[config.mk]
export PLATFORM = ihp-sg13g2
export DESIGN_NAME = bit_plane_decoder
export DESIGN_NICKNAME = d
export VERILOG_FILES = /design/src/rtl/bit_plane_decoder.sv
export SDC_FILE = /design/constraint.sdc
export NUM_CORES = 1
export LEC_CHECK = 0
export BUFFER_PORTS_ARGS = -buffer_cell sg13g2_buf_4
export CAP_MARGIN = 25
export CORE_ASPECT_RATIO = 0.6
export CORE_MARGIN = 17
export CORE_UTILIZATION = 30
export DETAILED_ROUTE_END_ITERATION = 8
export GPL_TIMING_DRIVEN = 0
export RECOVER_POWER = 100
export SLEW_MARGIN = 10
export SYNTH_ARGS = -nofsm -noshare
export SYNTH_HDL_FRONTEND = slang
export SYNTH_SLANG_ARGS = --single-unit
[constraint.sdc]
create_clock -name clk -period 1.4 [get_ports clk]
set_input_delay 0.07 -clock clk [delete_from_list [all_inputs] [get_ports clk]]
set_output_delay 0.07 -clock clk [all_outputs]
set_load 0.02 [all_outputs]
[src/rtl/bit_plane_decoder.sv]
// bit_plane_decoder
//   Receive-side partner of bit_plane_coder. Pops {cx,bit} decision pairs from the
//   decision FIFO and rebuilds one 3x3 group of nine WIDTH-bit unsigned coefficients.
//   The stream runs from plane WIDTH-1 down to plane 0. Within each plane it runs
//   from coefficient 0 to coefficient 8, so one group is 9*WIDTH pairs.
//
// Ports
//   clk, rst_n         clock (rising edge) and asynchronous active-low reset
//   start              1-cycle pulse; begins a group, accepted only when idle
//   subband            subband tag, latched on an accepted start
//   rdempty            decision FIFO empty
//   rdreq              FIFO read request (q valid the cycle after)
//   bit_in, cx_in      decision bit / context from FIFO q
//   data0..data8       reconstructed coefficients, held until the next accepted start
//   subband_out        latched subband tag
//   output_valid       1-cycle pulse when data0..8 are complete
//   busy               high while reading or draining
//   decode_err         sticky abort/timeout flag, cleared by the next accepted start

module bit_plane_decoder #(
  parameter int unsigned WIDTH       = 16,
  parameter int unsigned TIMEOUT_CYC = 1024,
  parameter logic [3:0]  ABORT_CX    = 4'hF
) (
  input  logic             clk,
  input  logic             rst_n,
  input  logic             start,
  input  logic [2:0]       subband,
  input  logic             rdempty,
  output logic             rdreq,
  input  logic             bit_in,
  input  logic [3:0]       cx_in,
  output logic [WIDTH-1:0] data0,
  output logic [WIDTH-1:0] data1,
  output logic [WIDTH-1:0] data2,
  output logic [WIDTH-1:0] data3,
  output logic [WIDTH-1:0] data4,
  output logic [WIDTH-1:0] data5,
  output logic [WIDTH-1:0] data6,
  output logic [WIDTH-1:0] data7,
  output logic [WIDTH-1:0] data8,
  output logic [2:0]       subband_out,
  output logic             output_valid,
  output logic             busy,
  output logic             decode_err
);

  localparam int unsigned NumPairs = 9 * WIDTH;
  localparam int unsigned PlaneW   = (WIDTH > 1) ? $clog2(WIDTH) : 1;
  localparam int unsigned IssW     = $clog2(NumPairs + 1);
  localparam int unsigned ToW      = $clog2(TIMEOUT_CYC + 1);

  localparam logic [IssW-1:0]   NumPairsW = IssW'(NumPairs);
  localparam logic [IssW-1:0]   LastIss   = IssW'(NumPairs - 1);
  localparam logic [ToW-1:0]    ToLast    = ToW'(TIMEOUT_CYC - 1);
  localparam logic [PlaneW-1:0] TopPlane  = PlaneW'(WIDTH - 1);

  typedef enum logic [1:0] {StIdle, StRead, StDrain, StDone} state_e;

  state_e                   state_q, state_d;
  logic [PlaneW-1:0]        plane_q, plane_d;
  logic [3:0]               idx_q, idx_d;
  logic [IssW-1:0]          issued_q, issued_d;
  logic [ToW-1:0]           to_q, to_d;
  logic                     rd_d1_q;
  logic                     err_q, err_d;
  logic [2:0]               sb_q, sb_d;
  logic [8:0][WIDTH-1:0]    data_q, data_d;
  logic                     valid_q, valid_d;
  logic                     busy_q, busy_d;
  logic                     abort;
  logic                     rdreq_int;

  // An abort marker must stop the read that would otherwise issue in the same cycle.
  assign abort     = rd_d1_q && (cx_in == ABORT_CX);
  assign rdreq_int = (state_q == StRead) && !rdempty && (issued_q < NumPairsW) && !abort;

  always_comb begin
    state_d  = state_q;
    plane_d  = plane_q;
    idx_d    = idx_q;
    issued_d = issued_q;
    to_d     = to_q;
    err_d    = err_q;
    sb_d     = sb_q;
    data_d   = data_q;
    valid_d  = 1'b0;

    unique case (state_q)
      StIdle: begin
        if (start) begin
          data_d   = '0;
          plane_d  = TopPlane;
          idx_d    = '0;
          issued_d = '0;
          to_d     = '0;
          err_d    = 1'b0;
          sb_d     = subband;
          state_d  = StRead;
        end
      end
      StRead, StDrain: begin
        if (rdreq_int) begin
          issued_d = issued_q + 1'b1;
          if (issued_q == LastIss) state_d = StDrain;
        end
        // Timeout counts consecutive empty cycles only while reads are still owed.
        if (state_q == StRead) begin
          if (rdempty) begin
            if (to_q == ToLast) begin
              err_d   = 1'b1;
              state_d = StIdle;
            end else begin
              to_d = to_q + 1'b1;
            end
          end else begin
            to_d = '0;
          end
        end
        if (rd_d1_q) begin
          if (abort) begin
            err_d   = 1'b1;
            state_d = StIdle;
          end else begin
            data_d[idx_q][plane_q] = bit_in;
            if (idx_q == 4'd8) begin
              idx_d = '0;
              if (plane_q != '0) plane_d = plane_q - 1'b1;
            end else begin
              idx_d = idx_q + 1'b1;
            end
            // Only the final outstanding read can land while draining.
            if (state_q == StDrain) begin
              state_d = StDone;
              valid_d = 1'b1;
            end
          end
        end
      end
      StDone: state_d = StIdle;
      default: state_d = StIdle;
    endcase

    busy_d = (state_d == StRead) || (state_d == StDrain);
  end

  always_ff @(posedge clk or negedge rst_n) begin
    if (!rst_n) begin
      state_q  <= StIdle;
      plane_q  <= '0;
      idx_q    <= '0;
      issued_q <= '0;
      to_q     <= '0;
      rd_d1_q  <= 1'b0;
      err_q    <= 1'b0;
      sb_q     <= '0;
      data_q   <= '0;
      valid_q  <= 1'b0;
      busy_q   <= 1'b0;
    end else begin
      state_q  <= state_d;
      plane_q  <= plane_d;
      idx_q    <= idx_d;
      issued_q <= issued_d;
      to_q     <= to_d;
      rd_d1_q  <= rdreq_int;
      err_q    <= err_d;
      sb_q     <= sb_d;
      data_q   <= data_d;
      valid_q  <= valid_d;
      busy_q   <= busy_d;
    end
  end

  assign rdreq        = rdreq_int;
  assign data0        = data_q[0];
  assign data1        = data_q[1];
  assign data2        = data_q[2];
  assign data3        = data_q[3];
  assign data4        = data_q[4];
  assign data5        = data_q[5];
  assign data6        = data_q[6];
  assign data7        = data_q[7];
  assign data8        = data_q[8];
  assign subband_out  = sb_q;
  assign output_valid = valid_q;
  assign busy         = busy_q;
  assign decode_err   = err_q;

endmodule

==> qor.txt, run 1 <==
Starting Density = 30.6%
DP HPWL = 41400 um
max-fanout violation count = 1
Total Nets Final = 1350
Tot GR Track Use = 9.85%
first-pass GRT wire length = 77500 um
maximum number of pins on one net before global-route repair = 17
WP data required = 1570 ps
slowest stage cell on the critical path = dfrbpq_1
run status = finished, violations left
WP depth = 13
Worst-Margin Slew = 354 ps
hold_sp = rdempty
Post-Route Skew = 15.3 ps
cell taking the most area after synthesis = dfrbpq_1
most frequent cell after synthesis = o21ai_1
Final Hold Violating Endpoints = 0
Mapped Avg Cell Area = 17.6 sq um
Starting DRT DRC Count = 805
CTS Root Cell = buf_16
Critical Path Source = state_q[0]$_DFF_PN0_
port bufs = 161
vias in the first global route = 9186
gp weighted congestion = 0.548
delay of the slowest cell on the worst path = 180 ps
Setup TNS = -26920 ps
WP buf/inv = 8
predominant post-synthesis flop cell = dfrbpq_1
clk sinks = 180
failing checks = max-fanout violations, negative setup slack
post-route ant nets = 0
crit-path most repeated cell = buf_16
Worst setup SP type = flip-flop
Worst VDD drop = 19.0 mV
I/O Pins = 163
synth cell count leaders = 300 x o21ai_1, 180 x dfrbpq_1, 155 x a21oi_1
Finished Layout Cells = 1348
routed wire length = 55600 um
fin area = 22700 sq um
type of the worst setup path = reg -> reg
#FFs+latches synth = 180
yosys warns = 1
f_max = 0.602 GHz
cell family with most CP delay = buffers and inverters
min Tclk post-route = 1660 ps
CTS max path bufs = 3
Synth cell types = 36
Placed Instances = 1216
vias = 9107
Synth top area share = 53.9%
initial antenna violation count = 0
Die ar. = 72100 sq um
endpoint type of the worst setup path = flip-flop
crit path capture = data8[4]$_DFFE_PN0P_
cts bufs inserted = 49
crit path cell chain = buf_8 -> xor2_1 -> buf_1 -> nand3_1 -> buf_4 -> and2_2 -> buf_16 -> buf_16 -> buf_16 -> buf_16 -> buf_1 -> o21ai_1 -> o21ai_1
Synth-to-Final Area Change = 38.8%
num rows = 47
DR DRC count = 0
die height = 215 um
Post-Synthesis Cells = 929
total gr overflow = 0
CTS tree = done
pwr/cell area = 1010 nW/um^2
placed inst area = 19600 sq um
R2R cell count = 13
Synth Cell Area = 16400 sq um
final setup margin = -262 ps
Max-cap violations = 0
CP Max Fanout = 8
setup slack, reg-to-reg = -260 ps
Clock Latency Late Sink = 300 ps
Worst-path clk slew = 20 ps
max-slew violations = 0
Initial DRT Pass Iterations = 5
proportion of layout cells with a drive suffix above 1 = 18.9%
RSZ-0062 raised after global routing = yes
Vias/cell = 6.76
RR Startpoint = state_q[0]$_DFF_PN0_
leakage power = 2130 nW
Tapcells = 0
Worst R2R End = data8[4]$_DFFE_PN0P_
sequential element share of the synthesized area = 53.9%
area occupied by multi-input gates = 6020 sq um
Filler cells = 3185
Seq. cell area = 8820 sq um
Rel. slew slack = 85.9%
Worst EP arrival = 1830 ps
n_diodes = 0
Synth Net Count = 941
count of final setup violators = 159
H-tree depth = 5
Hold Crit Class = in -> reg
Core ar. = 53500 sq um
Tcrit/Tclk final = 119%
top post-synthesis cells by area = dfrbpq_1 54%, o21ai_1 17%, a21oi_1 8.6%, buf_16 3.3%, buf_1 1.8%
chip width = 336 um
DR WL/cell = 41.2 um
[power breakdown]
group	internal (mW)	switching (mW)
logic	4.09	3.85
registers	7.59	0.219
clock network	5.09	2.04
[metal layers]
layer / GRT usage [%] / vias up / wire length (um)
Metal5: 0.360 / - / 340
Metal4: 0.144 / 15 / 2240
Metal3: 18.2 / 382 / 28400
Metal2: 20.9 / 4427 / 24600
Metal1: - / 4283 / -
[sequential cells by signal (all words and copies together), names as in the netlist, 3 cells and up]
name         cells
data0           16
data1           16
data2           16
data3           16
data4           16
data5           16
data6           16
data7           16
data8           16
idx_q            4
issued_q         8
plane_q          4
subband_out      3
to_q            11
[worst min path at each step]
| stage | slack, ps | depth (start not counted) | endpoint |
|---|---|---|---|
| global route | 80 | 4 | to_q[8]$_DFFE_PN0P_ |
| finish | 100 | 4 | to_q[8]$_DFFE_PN0P_ |
| global placement | 260 | 2 | to_q[10]$_DFFE_PN0P_ |
| CTS | 60 | 4 | to_q[8]$_DFFE_PN0P_ |
| floorplan | 170 | 0 | busy$_DFF_PN0_ |
| detailed placement | 260 | 2 | to_q[10]$_DFFE_PN0P_ |
[final cells by class]
type,count,area share (%)
inverters,12,0.288
clock inverters,12,0.288
clock buffers,49,9.78
plain buffers,92,6.60
flip-flops and latches,180,38.8
repair buffers,367,17.7
multi-input cells,636,26.5
[cells in the final DEF (no fill, tap or decap), types with 8 or more instances in the layout]
| master | netlist | final |
|---|---|---|
| a21o_1 | 9 | 9 |
| a21oi_1 | 155 | 153 |
| and2_1 | 13 | 12 |
| buf_1 | 41 | 283 |
| buf_16 | 12 | 81 |
| buf_2 | 24 | 70 |
| buf_4 | 14 | 37 |
| buf_8 | 10 | 33 |
| dfrbpq_1 | 180 | 179 |
| inv_1 | 12 | 24 |
| nand2_1 | 28 | 25 |
| nand2_2 | 10 | 13 |
| nand2b_1 | 9 | 8 |
| nand3_1 | 12 | 12 |
| nor2_1 | 22 | 20 |
| nor2b_1 | 9 | 9 |
| nor3_1 | 9 | 9 |
| o21ai_1 | 300 | 300 |
[kinds of logic after synthesis]
group                  after synthesis  synth area share, %
buffers and inverters              113                 9.55
AND/OR/NAND/NOR                    153                 8.96
XOR/XNOR                             7                0.621
multiplexers                         5                0.554
AO/OA/AOI/OAI                      471                 26.4
flip-flops                         180                 53.9
[stage by stage]
| step | total power [mW] | setup WS (ps) | hold slack (ps) | utilization (%) |
|---|---|---|---|---|
| after global placement | 12.8 | -165 | 257 | 35.0 |
| after CTS | 22.2 | -80.3 | 61.2 | 43.7 |
| after detailed placement | 13.4 | -866 | 259 | 36.7 |
| final | 22.9 | -262 | 105 | 42.5 |
| after global routing | 23.4 | -333 | 76.9 | 42.5 |
| after floorplan | 11.3 | 199 | 167 | - |
[timing repair]
action	4_1_cts	5_1_grt
endpoints found under the hold margin	3	0
setup buffers	51	32
pin swaps	113	60
hold buffers	3	0
gates resized for setup	166	54
setup endpoints to repair	149	161
[worst min-delay path: stages]
cell and delay, ps:
buf_4 60, nor2b_1 70, nand4_1 50, nand3b_1 90
Note: power is estimated with default switching activity, not from simulation.
==> run 2: changes to the inputs <==
--- a/config.mk
+++ b/config.mk
@@ -7,11 +7,14 @@
 export LEC_CHECK = 0
 export BUFFER_PORTS_ARGS = -buffer_cell sg13g2_buf_4
 export CAP_MARGIN = 25
+export CELL_PAD_IN_SITES_DETAIL_PLACEMENT = 0
+export CELL_PAD_IN_SITES_GLOBAL_PLACEMENT = 1
 export CORE_ASPECT_RATIO = 0.6
 export CORE_MARGIN = 17
 export CORE_UTILIZATION = 30
 export DETAILED_ROUTE_END_ITERATION = 8
 export GPL_TIMING_DRIVEN = 0
+export PLACE_DENSITY_LB_ADDON = 0.1
 export RECOVER_POWER = 100
 export SLEW_MARGIN = 10
 export SYNTH_ARGS = -nofsm -noshare
==> constraint.sdc (replaced) <==
create_clock -name clk -period 1.4 [get_ports clk]
set_input_delay 0.07 -clock clk [delete_from_list [all_inputs] [get_ports clk]]
set_output_delay 0.07 -clock clk [all_outputs]
set_load 0.05 [all_outputs]
==> run 2 against run 1 <==
Net effect:
- the flow still finishes with violations (max-fanout violations, negative setup slack)
- maximum frequency increased by 8.2%
- clock power about the same
- worst hold slack better by 17 ps
- total power grew 1.1%
- cell area grew 1.0%
- critical path type unchanged
- largest power group unchanged
==> qor.txt, run 2 (synthesis results as in run 1) <==
Initial DRT Pass Iterations = 5
cell family with most CP delay = buffers and inverters
most frequent cells in the layout = 300 x o21ai_1, 274 x buf_1, 179 x dfrbpq_1
vias = 8910
sequential share of power = 33.7%
gp weighted congestion = 0.504
Worst-path clk slew = 20 ps
clk sinks = 180
pwr/cell area = 1010 nW/um^2
Tot GR Track Use = 10.5%
Max-cap violations = 0
Final Util = 42.9%
Worst EP arrival = 1700 ps
vias in the first global route = 9338
CTS tree = done
final setup margin = -135 ps
crit path cell chain = buf_8 -> xor2_1 -> buf_2 -> nand3_1 -> buf_8 -> and2_2 -> buf_16 -> buf_1 -> buf_8 -> buf_16 -> buf_16 -> o21ai_1 -> o21ai_1
Metal2 WL = 25200 um
Rel. slew slack = 81.2%
DP HPWL = 43300 um
Die ar. = 72100 sq um
CTS Root Cell = buf_16
Starting Density = 30.6%
Tapcells = 0
Metal3 Wirelength = 30200 um
type of the worst setup path = reg -> reg
Clock Latency Late Sink = 300 ps
Gate power share = 35.3%
port bufs = 161
WP data required = 1560 ps
cell-internal power = 16.9 mW
PnR Total Power = 23.1 mW
H-tree depth = 5
chip width = 336 um
total gr overflow = 0
routed wire length = 58000 um
Core ar. = 53500 sq um
placed inst area = 19600 sq um
sw frac = 27.0%
Post-Route Skew = 6.33 ps
Metal4 Wirelength = 1540 um
max-fanout violation count = 1
Worst setup SP type = flip-flop
Vias/cell = 6.63
endpoint type of the worst setup path = flip-flop
die height = 215 um
Hold Crit Class = in -> reg
post-route ant nets = 0
leakage power = 2100 nW
max-slew violations = 0
count of final setup violators = 129
WP buf/inv = 8
Filler cells = 3267
Tcrit/Tclk final = 110%
DR WL/cell = 43.1 um
Synth-to-Final Area Change = 40.2%
run status = finished, violations left
first-pass GRT wire length = 80600 um
min Tclk post-route = 1540 ps
CP Max Fanout = 8
I/O Pins = 163
num rows = 47
Worst VDD drop = 26.8 mV
Worst-Margin Slew = 472 ps
most common cell after layout, fill and taps aside = o21ai_1
Starting DRT DRC Count = 505
proportion of layout cells with a drive suffix above 1 = 19.5%
fin area = 22900 sq um
Clk pwr share = 31.0%
Final Hold Violating Endpoints = 0
Total Nets Final = 1346
initial antenna violation count = 0
n_diodes = 0
f_max = 0.651 GHz
DR DRC count = 0
delay of the slowest cell on the worst path = 180 ps
maximum number of pins on one net before global-route repair = 17
failing checks = max-fanout violations, negative setup slack
Psw = 6.24 mW
cts bufs inserted = 49
CTS max path bufs = 3
slowest stage cell on the critical path = dfrbpq_1
RSZ-0062 raised after global routing = yes
==> run 2: cell types whose count changed in the layout (fill, tap and decap cells not counted), moves of 2 or more <==
cell,previous run,this run
nor4_1,4,2
buf_2,70,67
buf_8,33,29
a21oi_2,2,0
buf_1,283,274
buf_16,81,88
a21oi_1,153,155
buf_4,37,41
nor4_2,1,3
==> run 2: worst paths after layout <==
| check | startpoint | endpoint | slack [ps] | cells past startpoint |
|---|---|---|---|---|
| setup / recovery | state_q[0]$_DFF_PN0_ | data3[7]$_DFFE_PN0P_ | -140 | 13 |
| hold reg to reg | to_q[10]$_DFFE_PN0P_ | to_q[10]$_DFFE_PN0P_ | 260 | 2 |
| setup reg to reg | state_q[0]$_DFF_PN0_ | data3[7]$_DFFE_PN0P_ | -140 | 13 |
| hold / removal | cx_in[2] | output_valid$_DFF_PN0_ | 120 | 3 |
| max in group asynchronous | rst_n | to_q[10]$_DFFE_PN0P_ | 160 | 5 |
| min in group asynchronous | rst_n | data3[6]$_DFFE_PN0P_ | 620 | 3 |
==> run 2: timing repair <==
action	in CTS	in global routing
setup buffers	56	19
endpoints found under the setup margin	145	165
resized for setup	173	66
hold buffers	4	0
pin swaps	131	27
endpoints found under the hold margin	4	0
==> run 2: final cells by class <==
| type | instances | area [sq um] | share of cell area (%) |
|---|---|---|---|
| Buffer | 95 | 1560 | 6.79 |
| Clock inverter | 12 | 65.3 | 0.285 |
| Multi-Input combinational cell | 636 | 6050 | 26.4 |
| Sequential cell | 180 | 8820 | 38.4 |
| Inverter | 12 | 65.3 | 0.285 |
| Clock buffer | 49 | 2220 | 9.69 |
| Timing Repair Buffer | 360 | 4170 | 18.2 |
==> run 2: metrics by stage <==
stage          cells  hold slack [ps]  setup slack, ps  setup TNS [ps]
6_report        1344              122             -135           -9290
3_3_place_gp    1090              256             -298          -34840
3_5_place_dp    1217              264             -927          -91090
2_1_floorplan    929              167              199               0
4_1_cts         1332             91.5             -116           -9050
5_1_grt         1344              106             -194          -18930
==> run 2: routing by layer <==
| layer | vias up | GRT usage [%] | part of all wire, % |
|---|---|---|---|
| Metal3 | 229 | 20.0 | 52 |
| Metal5 | - | 0.549 | 1.8 |
| Metal4 | 39 | 0.403 | 2.7 |
| Metal2 | 4340 | 21.0 | 43 |
| Metal1 | 4302 | - | - |
==> run 2: worst min-delay path: cells and delay by family <==
kind          cells  cell delay, ps
simple gates      2             240
buf+inv           1              70
==> run 2: power by group through the flow <==
| stage | combinational [mW] | sequential, mW | clock [mW] |
|---|---|---|---|
| floorplan | 3.39 | 8.18 | 0 |
| global placement | 5.29 | 7.87 | 0 |
| detailed placement | 5.82 | 7.86 | 0 |
| CTS | 7.75 | 7.81 | 7.18 |
| global route | 8.61 | 7.83 | 7.40 |
| finish | 8.17 | 7.79 | 7.16 |
==> run 3: changes to the inputs <==
--- a/config.mk
+++ b/config.mk
@@ -11,7 +11,8 @@
 export CELL_PAD_IN_SITES_GLOBAL_PLACEMENT = 1
 export CORE_ASPECT_RATIO = 0.6
 export CORE_MARGIN = 17
-export CORE_UTILIZATION = 30
+export CORE_UTILIZATION = 46
+export CTS_BUF_LIST = sg13g2_buf_16
 export DETAILED_ROUTE_END_ITERATION = 8
 export GPL_TIMING_DRIVEN = 0
 export PLACE_DENSITY_LB_ADDON = 0.1
==> run 3 against run 2 <==
Net effect:
- the flow still finishes with violations (max-fanout violations, negative setup slack)
- sequential power hardly changed
- core utilization up 22 points
- sequential share of layout area rose by 0.27 points
- clock skew grew 5.8 ps
- global-route usage rose by 3.5 points
- cell area is 0.70% lower
- worst setup slack better by 1.7 ps
- largest power group unchanged
- highest routed layer unchanged
==> qor.txt, run 3 (synthesis results as in run 1) <==
total gr overflow = 0
min Tclk post-route = 1530 ps
run status = finished, violations left
count of final setup violators = 141
H-tree depth = 5
Worst EP arrival = 1690 ps
most frequent cells in the layout = 300 x o21ai_1, 267 x buf_1, 179 x dfrbpq_1
WHS = 103 ps
clk sinks = 180
I/O Pins = 163
vias in the first global route = 9211
max-slew violations = 0
Vias/cell = 6.89
Max-cap violations = 0
Worst setup SP type = flip-flop
maximum number of pins on one net before global-route repair = 17
Clock Latency Late Sink = 290 ps
most common cell after layout, fill and taps aside = o21ai_1
Total Nets Final = 1337
Core ar. = 34900 sq um
Synth-to-Final Area Change = 39.2%
Rel. slew slack = 82.6%
Die ar. = 50000 sq um
proportion of layout cells with a drive suffix above 1 = 19.1%
port bufs = 161
max-fanout violation count = 1
gp weighted congestion = 0.490
Starting Density = 46.9%
CTS tree = done
Hold Crit Class = in -> reg
CTS Root Cell = buf_16
endpoint type of the worst setup path = flip-flop
cts bufs inserted = 49
die height = 180 um
Starting DRT DRC Count = 562
final setup margin = -134 ps
pwr/cell area = 1000 nW/um^2
DR WL/cell = 41.0 um
Worst-Margin Slew = 437 ps
type of the worst setup path = reg -> reg
chip width = 278 um
routed wire length = 54700 um
CP Max Fanout = 8
num rows = 38
vias = 9192
Initial DRT Pass Iterations = 4
DP HPWL = 39300 um
Tapcells = 0
DR DRC count = 0
CTS max path bufs = 3
f_max = 0.652 GHz
Post-Place Worst Slack = -901 ps
Tcrit/Tclk final = 110%
Worst-path clk slew = 20 ps
Tot GR Track Use = 14.0%
Worst VDD drop = 15.2 mV
PnR Total Power = 22.9 mW
RSZ-0062 raised after global routing = yes
initial antenna violation count = 0
leakage power = 978 nW
Final Hold Violating Endpoints = 0
Post-Route Skew = 12.1 ps
WP data required = 1560 ps
failing checks = max-fanout violations, negative setup slack
post-route ant nets = 0
n_diodes = 0
first-pass GRT wire length = 77300 um
==> run 3: worst max-delay path, cell delays in order (launching register included) <==
cell and delay [ps]:
dfrbpq_1 180, buf_8 80, xor2_1 130, buf_2 110
nand3_1 110, buf_4 110, and2_2 140, buf_16 100
buf_16 90, buf_16 80, buf_16 70, o21ai_1 110
o21ai_1 90
==> run 3: repair_timing <==
| item | CTS | global route |
|---|---|---|
| resized for setup | 159 | 71 |
| setup endpoints to repair | 148 | 158 |
| hold endpoints to repair | 4 | 0 |
| pin swaps | 87 | 60 |
| hold buffers | 4 | 0 |
| setup buffers | 40 | 27 |
==> run 3: final timing paths <==
path	from	end	slack (ps)	depth (start not counted)
setup reg to reg	state_q[0]$_DFF_PN0_	data1[0]$_DFFE_PN0P_	-130	12
min in group asynchronous	rst_n	data7[7]$_DFFE_PN0P_	420	3
hold / removal	start	decode_err$_DFFE_PN0P_	100	5
max in group asynchronous	rst_n	issued_q[7]$_DFFE_PN0P_	350	5
hold reg to reg	to_q[10]$_DFFE_PN0P_	to_q[10]$_DFFE_PN0P_	270	2
setup / recovery	state_q[0]$_DFF_PN0_	data1[0]$_DFFE_PN0P_	-130	12
==> run 3: report_power, final <==
part,total [mW],switching (mW),internal [mW]
registers,7.79,0.204,7.59
clock network,7.19,2.09,5.10
logic,7.92,3.88,4.03
==> run 3: area by class of cell <==
type                       count  area, sq um
buffer                        92         1450
clock buffer                  49         2220
clock inverter                12         65.3
fill                        1659        12100
inverter                      12         65.3
multi-input combinational    636         6010
sequential                   180         8820
timing repair buffer         354         4150
==> run 3: per-layer routing <==
layer   wire length, um  track usage (%)  vias to the layer above
Metal1                -                -                     4269
Metal2            23800             28.9                     4445
Metal3            27100             25.8                      446
Metal4             2990            0.890                       32
Metal5              832            0.599                        -
==> run 3: stage by stage <==
| stage | instance area [sq um] | instances | TNS, ps | util, % |
|---|---|---|---|---|
| 6_report | 22800 | 1335 | -9500 | 65.3 |
| 5_1_grt | 22800 | 1335 | -19140 | 65.3 |
| 4_1_cts | 23200 | 1316 | -1830 | 66.4 |
| 3_5_place_dp | 19600 | 1217 | -84220 | 56.3 |
| 3_3_place_gp | 18700 | 1090 | -17290 | 53.6 |
| 2_1_floorplan | 16400 | 929 | 0 | - |
